This design was run with a modified .lib file in place of the original IHP SG13G2 PDK's. Gate delays, capacitances and power were changed (see the excerpt below), so these are not the results of the original IHP SG13G2. The PDK's .lef, .gds and wire RC files are unchanged.

===== src/rtl/sevenseg_capture.sv =====
// sevenseg_capture: decodes a multiplexed seven-segment scan back into published frames
//   clk, rst (async, active-high)
//   anode_l[7:0], segs_l[6:0] (bit0=a..bit6=g), dp_l : active-low display lines
//   clear        : synchronous clear of sticky seg_err/multi_err
//   digits[31:0], blank[7:0], dpmask[7:0], frame_valid : frame published once per FRAME_CYC
//   seg_err, multi_err : sticky error flags
//   changed      : pulses with frame_valid when the frame differs from the previous one
//                  (only with SEVENSEG_CAPTURE_CHANGE_EN defined, else tied to 0)
module sevenseg_capture #(
  parameter int STABLE_CYC = 1,
  parameter int FRAME_CYC  = 8
) (
  input  logic        clk,
  input  logic        rst,
  input  logic [7:0]  anode_l,
  input  logic [6:0]  segs_l,
  input  logic        dp_l,
  input  logic        clear,
  output logic [31:0] digits,
  output logic [7:0]  blank,
  output logic [7:0]  dpmask,
  output logic        frame_valid,
  output logic        seg_err,
  output logic        multi_err,
  output logic        changed
);
  localparam logic [3:0] SC = 4'(STABLE_CYC);
  localparam logic [7:0] FL = 8'(FRAME_CYC - 1);

  function automatic logic [4:0] decode(input logic [6:0] p);
    case (p)
      7'h3F: decode = 5'h10;
      7'h06: decode = 5'h11;
      7'h5B: decode = 5'h12;
      7'h4F: decode = 5'h13;
      7'h66: decode = 5'h14;
      7'h6D: decode = 5'h15;
      7'h7D: decode = 5'h16;
      7'h07: decode = 5'h17;
      7'h7F: decode = 5'h18;
      7'h6F: decode = 5'h19;
      7'h77: decode = 5'h1A;
      7'h7C: decode = 5'h1B;
      7'h39: decode = 5'h1C;
      7'h5E: decode = 5'h1D;
      7'h79: decode = 5'h1E;
      7'h71: decode = 5'h1F;
      default: decode = 5'h00;
    endcase
  endfunction

  logic [15:0] in_w, s;
  logic [3:0]  run;
  logic        done;
  logic [7:0]  cnt;
  logic [7:0]  seen, dps, n_seen, n_dp, an;
  logic [31:0] dig, n_dig;
  logic [4:0]  dec;
  logic        one, acc, pub;

  assign in_w = {anode_l, segs_l, dp_l};
  assign an   = ~s[15:8];
  assign one  = $onehot(an);
  // done blocks repeat accepts once the run counter saturates within one dwell
  assign acc  = (run == SC) && !done;
  assign pub  = cnt == FL;
  assign dec  = decode(~s[7:1]);

  // staging with the current accept merged, so a publish-cycle accept lands in the frame
  always_comb begin
    n_seen = seen;
    n_dp   = dps;
    n_dig  = dig;
    for (int i = 0; i < 8; i++)
      if (acc && one && an[i]) begin
        n_seen[i]       = 1'b1;
        n_dp[i]         = ~s[0];
        n_dig[4*i +: 4] = dec[3:0];
      end
  end

  always_ff @(posedge clk or posedge rst)
    if (rst) begin
      s           <= '0;
      run         <= '0;
      done        <= 1'b0;
      cnt         <= '0;
      seen        <= '0;
      dps         <= '0;
      dig         <= '0;
      digits      <= '0;
      blank       <= 8'hFF;
      dpmask      <= '0;
      frame_valid <= 1'b0;
      seg_err     <= 1'b0;
      multi_err   <= 1'b0;
    end else begin
      s           <= in_w;
      run         <= in_w != s ? 4'd1 : run == 4'd15 ? run : run + 4'd1;
      done        <= in_w != s ? 1'b0 : done | acc;
      cnt         <= pub ? 8'd0 : cnt + 8'd1;
      seen        <= pub ? 8'd0 : n_seen;
      dps         <= pub ? 8'd0 : n_dp;
      dig         <= pub ? 32'd0 : n_dig;
      frame_valid <= pub;
      seg_err     <= (acc && one && !dec[4]) || (seg_err && !clear);
      multi_err   <= (acc && |an && !one) || (multi_err && !clear);
      if (pub) begin
        digits <= n_dig;
        blank  <= ~n_seen;
        dpmask <= n_dp;
      end
    end

`ifdef SEVENSEG_CAPTURE_CHANGE_EN
  logic [47:0] prev;
  always_ff @(posedge clk or posedge rst)
    if (rst) begin
      prev    <= {32'd0, 8'hFF, 8'd0};
      changed <= 1'b0;
    end else begin
      changed <= pub && ({n_dig, ~n_seen, n_dp} != prev);
      if (pub) prev <= {n_dig, ~n_seen, n_dp};
    end
`else
  assign changed = 1'b0;
`endif
endmodule


===== config.mk =====
export PLATFORM = ihp-sg13g2
export DESIGN_NAME = sevenseg_capture
export DESIGN_NICKNAME = d
export VERILOG_FILES = /design/src/rtl/sevenseg_capture.sv
export SDC_FILE = /design/constraint.sdc
export NUM_CORES = 1
export LEC_CHECK = 0
export BUFFER_PORTS_ARGS = -buffer_cell sg13g2_buf_2
export CORE_ASPECT_RATIO = 2
export CORE_MARGIN = 18
export CORE_UTILIZATION = 62
export CTS_BUF_LIST = sg13g2_buf_4 sg13g2_buf_8 sg13g2_buf_16
export CTS_CLUSTER_DIAMETER = 50
export DETAILED_ROUTE_END_ITERATION = 12
export HOLD_SLACK_MARGIN = 0.02
export LIB_FILES = /design/modified/sg13g2_stdcell_typ_1p20V_25C.lib
export PLACE_DENSITY = 0.95
export SKIP_CTS_REPAIR_TIMING = 1
export SLEW_MARGIN = 20
export SYNTH_ARGS = -nofsm -noshare
export SYNTH_HDL_FRONTEND = slang
export SYNTH_SLANG_ARGS = --single-unit
export TNS_END_PERCENT = 20

===== constraint.sdc =====
create_clock -name clk -period 4.7 [get_ports clk]
set_input_delay 0.235 -clock clk [delete_from_list [all_inputs] [get_ports clk]]
set_output_delay 0.235 -clock clk [all_outputs]
set_load 0.02 [all_outputs]

===== ihp-sg13g2_excerpts/config.mk =====
# Some lines of ihp-sg13g2/config.mk
# A value set with ?= is a default, which the design's own settings replace.
export DONT_USE_CELLS += \
sg13g2_lgcp_1 \
sg13g2_sighold \
sg13g2_slgcp_1 \
sg13g2_dfrbp_2
export IO_PLACER_V ?= Metal2
export IO_PLACER_H ?= Metal3
export CORE_MARGIN ?= 17.5
export PLACE_DENSITY ?= 0.65
export MIN_ROUTING_LAYER    ?= Metal2
export MAX_ROUTING_LAYER    ?= Metal5

===== ihp-sg13g2_excerpts/tech.lef =====
# Some lines of ihp-sg13g2/lef/sg13g2_tech.lef
LAYER Metal1
  TYPE ROUTING ;
  DIRECTION HORIZONTAL ;
  PITCH 0.42 ;
  WIDTH 0.16 ;
END Metal1
LAYER Metal2
  TYPE ROUTING ;
  DIRECTION VERTICAL ;
  PITCH 0.48 ;
  WIDTH 0.20 ;
END Metal2
LAYER Metal3
  TYPE ROUTING ;
  DIRECTION HORIZONTAL ;
  PITCH 0.42 ;
  WIDTH 0.20 ;
END Metal3
LAYER Metal4
  TYPE ROUTING ;
  DIRECTION VERTICAL ;
  PITCH 0.48 ;
  WIDTH 0.20 ;
END Metal4
LAYER Metal5
  TYPE ROUTING ;
  DIRECTION HORIZONTAL ;
  PITCH 0.42 ;
  WIDTH 0.20 ;
END Metal5
# Some lines of ihp-sg13g2/lef/sg13g2_stdcell.lef
SITE CoreSite
  CLASS CORE ;
  SIZE 0.48 BY 3.78 ;
END CoreSite

===== ihp-sg13g2_excerpts/setRC.tcl =====
# Some lines of ihp-sg13g2/setRC.tcl
# Resistance in kohm and capacitance in pF, per um of wire. Final timing uses extracted values instead.
set_layer_rc -layer Metal2 -resistance 2.53519E-03 -capacitance 1.69121E-04
set_layer_rc -layer Metal3 -resistance 1.54329E-03 -capacitance 1.82832E-04
set_layer_rc -layer Metal4 -resistance 6.31424E-04 -capacitance 1.66454E-04
set_layer_rc -layer Metal5 -resistance 6.84051E-04 -capacitance 8.57431E-05
set_wire_rc -signal -resistance 2.07259E-03 -capacitance 1.73072E-04
set_wire_rc -clock -resistance 2.48603E-03 -capacitance 1.44812E-04

===== ihp-sg13g2_excerpts/modified/cells.lib =====
/* modified .lib: these are not the original PDK's values */
/* Excerpt of the modified library that the flow read. Cells: for some kinds of gate, the type with
   the most instances after synthesis. Some cells of the worst setup path after layout are included.
   Delay tables are given for some arcs of that path, cut to the rows and columns near its slews and
   loads. Where several tables fit an arc's edges, the slowest sets its delay; tables that set no
   delay on this path are left out. Further tables are examples, with their first few index points
   only. Everything else is left out. */
/* /design/modified/sg13g2_stdcell_typ_1p20V_25C.lib (modified) */
library (sg13g2_stdcell_typ_1p20V_25C) {
  delay_model : table_lookup;
  capacitive_load_unit (1,pf);
  leakage_power_unit : "1pW";
  time_unit : "1ns";
  voltage_unit : "1V";
  input_threshold_pct_fall : 50;
  input_threshold_pct_rise : 50;
  nom_voltage : 1.2;
  output_threshold_pct_fall : 50;
  output_threshold_pct_rise : 50;
  slew_lower_threshold_pct_fall : 20;
  slew_lower_threshold_pct_rise : 20;
  slew_upper_threshold_pct_fall : 80;
  slew_upper_threshold_pct_rise : 80;
  power_lut_template (POWER_7x7ds1) {
    variable_1 : input_transition_time;
    variable_2 : total_output_net_capacitance;
  }
  lu_table_template (TIMING_DELAY_7x7ds1) {
    variable_1 : input_net_transition;
    variable_2 : total_output_net_capacitance;
  }
  power_lut_template (passive_POWER_7x1ds1) {
    variable_1 : input_transition_time;
  }
  cell (sg13g2_a21oi_1) {
    area : 9.072;
    cell_leakage_power : 75.5548;
    pin (Y) {
      direction : "output";
      function : "!((A1*A2)+B1)";
    }
    pin (A1) {
      direction : "input";
      capacitance : 0.00271253;
    }
    pin (A2) {
      direction : "input";
      capacitance : 0.00274454;
    }
    pin (B1) {
      direction : "input";
      capacitance : 0.00259046;
    }
  }
  cell (sg13g2_a221oi_1) {
    area : 14.5152;
    pin (Y) {
      direction : "output";
      function : "!((A1*A2)+(B1*B2)+C1)";
      timing () {
        related_pin : "A2";
        timing_sense : negative_unate;
        timing_type : combinational;
        when : "(A1 * !B1 * !B2 * !C1)";
        cell_fall (TIMING_DELAY_7x7ds1) {
          index_1 ("0.6408, 1.263");
          index_2 ("0.0234, 0.039, 0.0648");
          values ( \
            "0.5801, 0.718889, 0.920015", \
            "0.788795, 0.966525, 1.21787" \
          );
        }
      }
    }
    pin (A1) {
      direction : "input";
      capacitance : 0.0026699;
    }
    pin (A2) {
      direction : "input";
      capacitance : 0.00270222;
    }
    pin (B1) {
      direction : "input";
      capacitance : 0.00263208;
    }
    pin (B2) {
      direction : "input";
      capacitance : 0.00271853;
    }
    pin (C1) {
      direction : "input";
      capacitance : 0.00257031;
    }
  }
  cell (sg13g2_and2_1) {
    area : 9.072;
    cell_leakage_power : 112.84;
    pin (X) {
      direction : "output";
      function : "(A*B)";
      internal_power () {
        related_pin : "B";
        rise_power (POWER_7x7ds1) {
          index_1 ("0.0186, 0.0966, 0.174");
          index_2 ("0.001, 0.0234");
          values ( \
            "0.00969446, 0.0101938", \
            "0.00938861, 0.00983558", \
            "0.00933289, 0.00970548" \
          );
        }
      }
    }
    pin (A) {
      direction : "input";
      capacitance : 0.0020849;
    }
    pin (B) {
      direction : "input";
      capacitance : 0.00207962;
    }
  }
  cell (sg13g2_and4_1) {
    area : 14.5152;
    pin (X) {
      direction : "output";
      function : "(A*B*C*D)";
      timing () {
        related_pin : "D";
        timing_sense : positive_unate;
        timing_type : combinational;
        cell_rise (TIMING_DELAY_7x7ds1) {
          index_1 ("0.0186, 0.0966, 0.174, 0.3294");
          index_2 ("0.001, 0.0234");
          values ( \
            "0.2109, 0.335998", \
            "0.253105, 0.37878", \
            "0.284102, 0.411357", \
            "0.331758, 0.463106" \
          );
        }
      }
    }
    pin (A) {
      direction : "input";
      capacitance : 0.00194321;
    }
    pin (B) {
      direction : "input";
      capacitance : 0.00204655;
    }
    pin (C) {
      direction : "input";
      capacitance : 0.00204278;
    }
    pin (D) {
      direction : "input";
      capacitance : 0.0020493;
    }
  }
  cell (sg13g2_buf_1) {
    area : 7.2576;
    cell_leakage_power : 81.6346;
    pin (X) {
      direction : "output";
      function : "A";
      timing () {
        related_pin : "A";
        timing_sense : positive_unate;
        timing_type : combinational;
        cell_fall (TIMING_DELAY_7x7ds1) {
          index_1 ("0.3294, 0.6408, 1.263");
          index_2 ("0.0234, 0.039, 0.0648");
          values ( \
            "0.266587, 0.314486, 0.393476", \
            "0.325063, 0.37301, 0.451812", \
            "0.401283, 0.450972, 0.530293" \
          );
        }
      }
    }
    pin (A) {
      direction : "input";
      capacitance : 0.00190125;
    }
  }
  cell (sg13g2_dfrbpq_1) {
    area : 48.9888;
    cell_leakage_power : 566.673;
    pin (Q) {
      direction : "output";
      function : "IQ";
      timing () {
        related_pin : "CLK";
        timing_sense : non_unate;
        timing_type : rising_edge;
        cell_rise (TIMING_DELAY_7x7ds1) {
          index_1 ("0.0186, 0.0966, 0.174");
          index_2 ("0.001, 0.0234, 0.039, 0.0648");
          values ( \
            "0.190701, 0.270298, 0.323144, 0.410825", \
            "0.236537, 0.316836, 0.369823, 0.457068", \
            "0.267853, 0.348005, 0.400979, 0.48821" \
          );
        }
      }
    }
    pin (CLK) {
      direction : "input";
      capacitance : 0.00199417;
      internal_power () {
        rise_power (passive_POWER_7x1ds1) {
          index_1 ("0.0186, 0.0966, 0.174");
          values ( \
            "0.0197738, 0.0190823, 0.0191296" \
          );
        }
      }
    }
    pin (D) {
      direction : "input";
      capacitance : 0.00102213;
    }
    pin (RESET_B) {
      direction : "input";
      capacitance : 0.0036624;
    }
    ff (IQ,IQN) {
      clear : "RESET_B'";
      clocked_on : "CLK";
      next_state : "D";
    }
  }
  cell (sg13g2_inv_1) {
    area : 5.4432;
    cell_leakage_power : 41.5821;
    pin (Y) {
      direction : "output";
      function : "!(A)";
      timing () {
        related_pin : "A";
        timing_sense : negative_unate;
        timing_type : combinational;
        cell_rise (TIMING_DELAY_7x7ds1) {
          index_1 ("0.0186, 0.0966, 0.174");
          index_2 ("0.001, 0.0234, 0.039");
          values ( \
            "0.0201534, 0.083199, 0.125574", \
            "0.0390367, 0.124831, 0.168895", \
            "0.0484701, 0.157809, 0.207012" \
          );
        }
      }
    }
    pin (A) {
      direction : "input";
      capacitance : 0.00275275;
    }
  }
  cell (sg13g2_mux2_1) {
    area : 18.144;
    cell_leakage_power : 226.632;
    pin (X) {
      direction : "output";
      function : "(!S*A0)+(S*A1)";
      internal_power () {
        related_pin : "S";
        rise_power (POWER_7x7ds1) {
          index_1 ("0.0186, 0.0966, 0.174");
          index_2 ("0.001, 0.0234, 0.039");
          values ( \
            "0.0126167, 0.0131457, 0.013184", \
            "0.0124897, 0.012992, 0.0130731", \
            "0.0124464, 0.0128502, 0.0129358" \
          );
        }
      }
    }
    pin (A0) {
      direction : "input";
      capacitance : 0.00286397;
    }
    pin (A1) {
      direction : "input";
      capacitance : 0.00297115;
    }
    pin (S) {
      direction : "input";
      capacitance : 0.00520182;
    }
  }
  cell (sg13g2_mux2_2) {
    area : 19.9584;
    pin (X) {
      direction : "output";
      function : "(!S*A0)+(S*A1)";
      timing () {
        related_pin : "S";
        timing_sense : positive_unate;
        timing_type : combinational;
        when : "(!A0 * A1)";
        cell_fall (TIMING_DELAY_7x7ds1) {
          index_1 ("0.0966, 0.174, 0.3294");
          index_2 ("0.001, 0.0468, 0.078");
          values ( \
            "0.223484, 0.332923, 0.385793", \
            "0.257125, 0.368026, 0.420999", \
            "0.310887, 0.426434, 0.480127" \
          );
        }
      }
    }
    pin (A0) {
      direction : "input";
      capacitance : 0.00285524;
    }
    pin (A1) {
      direction : "input";
      capacitance : 0.00296153;
    }
    pin (S) {
      direction : "input";
      capacitance : 0.00519345;
    }
  }
  cell (sg13g2_nand2_1) {
    area : 7.2576;
    cell_leakage_power : 77.1833;
    pin (Y) {
      direction : "output";
      function : "!(A*B)";
      timing () {
        related_pin : "A";
        timing_sense : negative_unate;
        timing_type : combinational;
        cell_rise (TIMING_DELAY_7x7ds1) {
          index_1 ("0.0186, 0.0966");
          index_2 ("0.001, 0.0234");
          values ( \
            "0.0258985, 0.0990207", \
            "0.0498244, 0.147645" \
          );
        }
      }
    }
    pin (A) {
      direction : "input";
      capacitance : 0.00216445;
    }
    pin (B) {
      direction : "input";
      capacitance : 0.00223359;
    }
  }
  cell (sg13g2_nor2_1) {
    area : 7.2576;
    cell_leakage_power : 84.582;
    pin (Y) {
      direction : "output";
      function : "!(A+B)";
      timing () {
        related_pin : "A";
        timing_sense : negative_unate;
        timing_type : combinational;
        cell_rise (TIMING_DELAY_7x7ds1) {
          index_1 ("0.0186, 0.0966, 0.174");
          index_2 ("0.001, 0.0234");
          values ( \
            "0.0587271, 0.242084", \
            "0.0918548, 0.285656", \
            "0.109855, 0.323674" \
          );
        }
      }
    }
    pin (A) {
      direction : "input";
      capacitance : 0.0031319;
    }
    pin (B) {
      direction : "input";
      capacitance : 0.00300663;
    }
  }
  cell (sg13g2_o21ai_1) {
    area : 9.072;
    cell_leakage_power : 100.046;
    pin (Y) {
      direction : "output";
      function : "!((A1+A2)*B1)";
      timing () {
        related_pin : "A2";
        timing_sense : negative_unate;
        timing_type : combinational;
        cell_rise (TIMING_DELAY_7x7ds1) {
          index_1 ("0.0186, 0.0966");
          index_2 ("0.001, 0.0234");
          values ( \
            "0.0994225, 0.367819", \
            "0.149426, 0.428386" \
          );
        }
      }
    }
    pin (A1) {
      direction : "input";
      capacitance : 0.00286582;
    }
    pin (A2) {
      direction : "input";
      capacitance : 0.00283951;
    }
    pin (B1) {
      direction : "input";
      capacitance : 0.00272819;
    }
  }
  cell (sg13g2_or4_1) {
    area : 14.5152;
    cell_leakage_power : 71.9832;
    pin (X) {
      direction : "output";
      function : "(A+B+C+D)";
      timing () {
        related_pin : "A";
        timing_sense : positive_unate;
        timing_type : combinational;
        cell_rise (TIMING_DELAY_7x7ds1) {
          index_1 ("0.0186, 0.0966");
          index_2 ("0.001, 0.0234");
          values ( \
            "0.118888, 0.241456", \
            "0.194709, 0.317008" \
          );
        }
      }
    }
    pin (A) {
      direction : "input";
      capacitance : 0.0024067;
    }
    pin (B) {
      direction : "input";
      capacitance : 0.00232235;
    }
    pin (C) {
      direction : "input";
      capacitance : 0.00229188;
    }
    pin (D) {
      direction : "input";
      capacitance : 0.00221553;
    }
  }
  cell (sg13g2_tielo) {
    area : 7.2576;
    cell_leakage_power : 64.2113;
    pin (L_LO) {
      direction : "output";
      function : "0";
    }
  }
  cell (sg13g2_xnor2_1) {
    area : 14.5152;
    pin (Y) {
      direction : "output";
      function : "!(A^B)";
      timing () {
        related_pin : "B";
        timing_sense : non_unate;
        timing_type : combinational;
        cell_fall (TIMING_DELAY_7x7ds1) {
          index_1 ("0.0966, 0.174");
          index_2 ("0.001, 0.0234, 0.039");
          values ( \
            "0.0668553, 0.171831, 0.236067", \
            "0.0824897, 0.202635, 0.269853" \
          );
        }
      }
    }
    pin (A) {
      direction : "input";
      capacitance : 0.00460987;
    }
    pin (B) {
      direction : "input";
      capacitance : 0.00417241;
    }
  }
  cell (sg13g2_xor2_1) {
    area : 14.5152;
    cell_leakage_power : 133.068;
    pin (X) {
      direction : "output";
      function : "(A^B)";
    }
    pin (A) {
      direction : "input";
      capacitance : 0.00471112;
    }
    pin (B) {
      direction : "input";
      capacitance : 0.0042112;
    }
  }
}

Results with the modified .lib:
# The excerpt's cells in the synthesized netlist
# synth_cells_by_type
cell_type	count	area_um2
dfrbpq_1	128	6270.6
mux2_1	53	961.6
nand2_1	37	268.5
nor2_1	33	239.5
inv_1	33	179.6
and2_1	31	281.2
o21ai_1	23	208.7
buf_1	20	145.2
xor2_1	18	261.3
mux2_2	12	239.5
a21oi_1	11	99.8
a221oi_1	6	87.1
xnor2_1	6	87.1
or4_1	2	29.0
and4_1	1	14.5
tielo	1	7.3
types not in the excerpt (20)	111	1375.2
all cells	526	10755.6

# Cell delays on the worst setup path of the routed design
# With extracted wires. A load is pins plus wire; the timer also models wire resistance, so a delay can differ from the table's value at that load.
# layout_launch
path_type	reg2reg
launch_clk_at_ns	0.4859
# layout_arcs
cell_type	pins	edge_in_out	wire_delay_in_ns	in_slew_ns	fanout	output_load_pF	arc_delay_ns
dfrbpq_1	CLK to Q	rise to rise	0.0000	0.0294	8	0.0310	0.3022
and4_1	D to X	rise to rise	0.0004	0.1600	5	0.0205	0.3891
xnor2_1	B to Y	rise to fall	0.0002	0.1621	1	0.0070	0.1116
a221oi_1	A1 to Y	fall to rise	0.0001	0.0642	8	0.0448	0.8014
a221oi_1	A2 to Y	rise to fall	0.0007	0.9421	4	0.0309	0.7568
buf_1	A to X	fall to fall	0.0005	0.5267	6	0.0277	0.3166
mux2_2	S to X	fall to fall	0.0005	0.1338	2	0.0113	0.2644
o21ai_1	A2 to Y	fall to rise	0.0002	0.0740	1	0.0073	0.2124
# layout_path_end
arrival_ns	3.6430
required_ns	4.9830
path_slack_ns	1.3400

Results with the modified .lib:
==> flow_summary.html <==
<table>
<tr><th>Metric</th><th>Value</th></tr>
<tr><th colspan="2">Critical path</th></tr>
<tr><td>CP required</td><td>4980 ps</td></tr>
<tr><td>Register-to-Register Path Depth</td><td>7</td></tr>
<tr><td>Data arrival time of the worst path</td><td>3640 ps</td></tr>
<tr><td>Critical Path Start Type</td><td>register</td></tr>
<tr><td>Worst setup path startpoint</td><td>s[11]$_DFF_PP0_</td></tr>
<tr><td>Startpoint of the worst register-to-register path</td><td>s[11]$_DFF_PP0_</td></tr>
<tr><td>Kind of end point of the critical path</td><td>register</td></tr>
<tr><td>Maximum fanout along the worst path</td><td>8</td></tr>
<tr><td>Most common cell type on the critical path</td><td>a221oi_1</td></tr>
<tr><td>List of cells traversed by the critical path</td><td>and4_1, xnor2_1, a221oi_1, a221oi_1, buf_1, mux2_2, o21ai_1</td></tr>
<tr><td>Crit-path slowest cell</td><td>a221oi_1</td></tr>
<tr><td>Worst path bufs/invs</td><td>1</td></tr>
<tr><td>Top delay family on crit path</td><td>compound AO/OA/AOI/OAI gates</td></tr>
<tr><td>Endpoint of the most critical setup path</td><td>dpmask[2]$_DFFE_PP0P_</td></tr>
<tr><td>Worst reg2reg endpoint</td><td>dpmask[2]$_DFFE_PP0P_</td></tr>
<tr><td>Register-to-register setup slack</td><td>1340 ps</td></tr>
<tr><td>WS Path Type</td><td>register to register</td></tr>
<tr><td>Worst path depth</td><td>7</td></tr>
<tr><td>Critical path's largest stage delay</td><td>800 ps</td></tr>
<tr><th colspan="2">Clock tree</th></tr>
<tr><td>Clk pin slew, worst setup/hold paths</td><td>30 ps</td></tr>
<tr><td>Bufs on Longest Clock Path</td><td>3</td></tr>
<tr><td>CTS root buffer</td><td>buf_8</td></tr>
<tr><td># clock sinks</td><td>128</td></tr>
<tr><td>Number of H-tree branching levels</td><td>5</td></tr>
<tr><td>Worst skew pair latency</td><td>500 ps</td></tr>
<tr><td>Number of buffers inserted during clock tree synthesis</td><td>49</td></tr>
<tr><td>TritonCTS clock tree</td><td>done</td></tr>
<tr><th colspan="2">Drt</th></tr>
<tr><td>Via Count</td><td>4,581</td></tr>
<tr><td>Routed Wire Length</td><td>20,900 µm</td></tr>
<tr><td>Post-route DRC</td><td>0</td></tr>
<tr><td>First-pass DRT Iterations</td><td>4</td></tr>
<tr><td>Number of vias per cell</td><td>6.91</td></tr>
<tr><td>Number of nets still failing antenna checks after routing</td><td>0</td></tr>
<tr><td>DR iter-0 viols</td><td>380</td></tr>
<tr><td>Post-detailed-route wirelength per cell</td><td>31.6 µm</td></tr>
<tr><th colspan="2">Logic synthesis</th></tr>
<tr><td>Fraction of post-synthesis cell area in the top cell type by area</td><td>58.3%</td></tr>
<tr><td>Synthesis Warnings</td><td>1</td></tr>
<tr><td>Summed instance area of the synthesized netlist</td><td>10,800 µm²</td></tr>
<tr><td>Portion of the post-synthesis area used by sequential elements</td><td>58.3%</td></tr>
<tr><td>Distinct cells, synth</td><td>36</td></tr>
<tr><td>Synth Area per Inst</td><td>20.4 µm²</td></tr>
<tr><td>Synth Net Count</td><td>545</td></tr>
<tr><td>Mapped Cells</td><td>526</td></tr>
<tr><td>Leading area contributor after synthesis</td><td>dfrbpq_1</td></tr>
<tr><td>Most area-consuming cells after synthesis</td><td>dfrbpq_1 (58%), mux2_1 (8.9%), and2_1 (2.6%), nand2_1 (2.5%), xor2_1 (2.4%)</td></tr>
<tr><td>Register bit total from synthesis</td><td>128</td></tr>
<tr><th colspan="2">Timing</th></tr>
<tr><td>Final TNS setup</td><td>0 ps</td></tr>
<tr><td>Crit path time final</td><td>3360 ps</td></tr>
<tr><td>Number of max-fanout violations in the final report</td><td>1</td></tr>
<tr><td>Headroom to the max-slew limit</td><td>62.4%</td></tr>
<tr><td>Unrepaired setup endpoints after global routing</td><td>false</td></tr>
<tr><td>Max-slew violations</td><td>0</td></tr>
<tr><td>Post-Route Skew</td><td>12.9 ps</td></tr>
<tr><td>Setup violations, final</td><td>0</td></tr>
<tr><td>Hold Fails Final Rpt</td><td>0</td></tr>
<tr><td>Share of the clock period used by the worst path after layout</td><td>71.5%</td></tr>
<tr><td>Maximum operating frequency</td><td>0.298 GHz</td></tr>
<tr><td>Slew at the pin with the worst max-slew slack</td><td>942 ps</td></tr>
<tr><td>Slack of the critical path</td><td>1340 ps</td></tr>
<tr><th colspan="2">Placed design</th></tr>
<tr><td>Final HPWL DP</td><td>14,100 µm</td></tr>
<tr><td>Placed Instances</td><td>598</td></tr>
<tr><td>Global placer's final weighted congestion</td><td>0.509</td></tr>
<tr><td>Number of buffers inserted by port buffering</td><td>69</td></tr>
<tr><td>Worst setup timing slack at the placement stage</td><td>1580 ps</td></tr>
<tr><th colspan="2">Die</th></tr>
<tr><td>DIE HEIGHT</td><td>222 µm</td></tr>
<tr><td>Tap cell instance count</td><td>0</td></tr>
<tr><td>Effective utilization at floorplan</td><td>62.7%</td></tr>
<tr><td>Core area</td><td>17,200 µm²</td></tr>
<tr><td>Die area</td><td>28,700 µm²</td></tr>
<tr><td>Boundary pin count</td><td>71</td></tr>
<tr><td>Std cell rows</td><td>49</td></tr>
<tr><td>Horiz. Die Dim</td><td>129 µm</td></tr>
<tr><th colspan="2">Global routing</th></tr>
<tr><td>Total congestion overflow</td><td>0</td></tr>
<tr><td>Maximum number of pins on one net before global-route repair</td><td>17</td></tr>
<tr><td>Vias in the first global route</td><td>4,480</td></tr>
<tr><td>Number of antenna violations at the first check in global routing</td><td>0</td></tr>
<tr><td>Global-route wire length before repair</td><td>32,200 µm</td></tr>
<tr><td>GRT Util Overall</td><td>10.4%</td></tr>
<tr><th colspan="2">Final layout</th></tr>
<tr><td>Number of non-filler instances in the completed layout</td><td>663</td></tr>
<tr><td>Commonest non-fill, non-tap cell in the layout</td><td>dfrbpq_1</td></tr>
<tr><td>Fill cell instance count of the final layout</td><td>640</td></tr>
<tr><td>Diodes inserted</td><td>0</td></tr>
<tr><td>Post-synthesis to final-layout area growth</td><td>19.7%</td></tr>
<tr><td>Final-stage net count</td><td>684</td></tr>
<tr><td>Most frequent cells in the layout</td><td>dfrbpq_1 (128), buf_2 (69), mux2_1 (53), buf_1 (52), nand2_1 (37)</td></tr>
<tr><td>Fraction of layout cells with a size suffix above 1</td><td>20.5%</td></tr>
<tr><th colspan="2">Status</th></tr>
<tr><td>Violations in the final reports</td><td>max-fanout violations</td></tr>
<tr><td>Run status</td><td>complete, but fails checks</td></tr>
<tr><th colspan="2">Pwr</th></tr>
<tr><td>Leakage power figure</td><td>391 nW</td></tr>
<tr><td>IR Drop Worst-Case VDD</td><td>3.94 mV</td></tr>
<tr><td>Total power density per cell area</td><td>345 nW/µm²</td></tr>
<tr><th colspan="2">Min path</th></tr>
<tr><td>Classification of the worst-slack hold path</td><td>input port to register</td></tr>
<tr><td>HP Start</td><td>clear</td></tr>
<tr><td>Hold path depth</td><td>3</td></tr>
<tr><th colspan="2">Job</th></tr>
<tr><td>Max-cap viol count</td><td>0</td></tr>
</table>
[cell families after synthesis]
kind of cell	synth area share (%)
AND/OR/NAND/NOR	14.4
flip-flops	58.3
buffers and inverters	7.76
multiplexers	11.2
AO/OA/AOI/OAI	5.09
XOR/XNOR	3.24
other	0.0675
[layer usage]
layer	vias up	wire [µm]	global-route usage [%]
Metal1	2129	-	-
Metal2	2202	11700	29.5
Metal3	245	7610	12.9
Metal4	5	1640	0.935
Metal5	-	20	0
[power by group]
group / internal [W] / switching [W]
clock network: 0.00135 / 0.000338
logic: 0.0000491 / 0.0000450
registers: 0.00265 / 0.00000813
total: 0.00405 / 0.000392
[registers in the layout, summed over array words and instances, names as in the netlist]
signal / count
dig: 32
digits: 32
s: 16
blank: 8
cnt: 8
dpmask: 8
dps: 8
seen: 8
run: 4
done: 1
frame_valid: 1
multi_err: 1
seg_err: 1
[worst reg2reg max path, delay by kind of cell, from the launching register on]
family	cells	stage delay (ps)
XOR/XNOR	1	110
AO/OA/AOI/OAI	3	1770
AND/OR/NAND/NOR	1	390
multiplexers	1	260
buffers and inverters	1	320
flip-flops	1	300
[layout make-up]
cell class,instances,area (µm²),share of cell area (%)
Inverter,33,180,1.40
Timing Repair Buffer,137,1260,9.83
Multi-Input combinational cell,315,3640,28.3
Tie cell,1,7.26,0.0564
Sequential cell,128,6270,48.7
Clock buffer,49,1500,11.7
[Yosys cell counts, drive strengths merged]
cell           n
tielo          1
a22oi          4
and2          31
o21ai         23
dlygate4sd2    1
buf           48
or4            2
nand2         37
or3            2
or2            2
xnor2          6
nand2b         7
inv           33
nor3           6
a21o           4
nand3b         4
mux2          65
nand3         15
xor2          18
nor4          11
and3           5
nor2          33
a21oi         15
and4           1
dfrbpq       128
nor2b         10
nand4          8
a221oi         6
[per-stage QoR]
| stage | total power (W) | cell area [µm²] | util, % | hold slack [ps] |
|---|---|---|---|---|
| after global routing | 0.00451 | 12900 | 75.0 | 40.3 |
| after CTS | 0.00444 | 12600 | 73.5 | -155 |
| after global placement | 0.00276 | 11100 | 64.7 | 310 |
| after detailed placement | 0.00277 | 11100 | 64.7 | 334 |
| after floorplan | 0.00276 | 10800 | - | 274 |
| final | 0.00445 | 12900 | 75.0 | 65.7 |
[how the worst min path moves through the flow]
stage | end | slack (ps)
2_1_floorplan | s[0]$_DFF_PP0_ | 270
3_3_place_gp | cnt[7]$_DFF_PP0_ | 310
3_5_place_dp | cnt[2]$_DFF_PP0_ | 330
4_1_cts | s[13]$_DFF_PP0_ | -160
5_1_grt | seg_err$_DFF_PP0_ | 40
6_report | seg_err$_DFF_PP0_ | 70
Power figures use the tool's default switching activity.
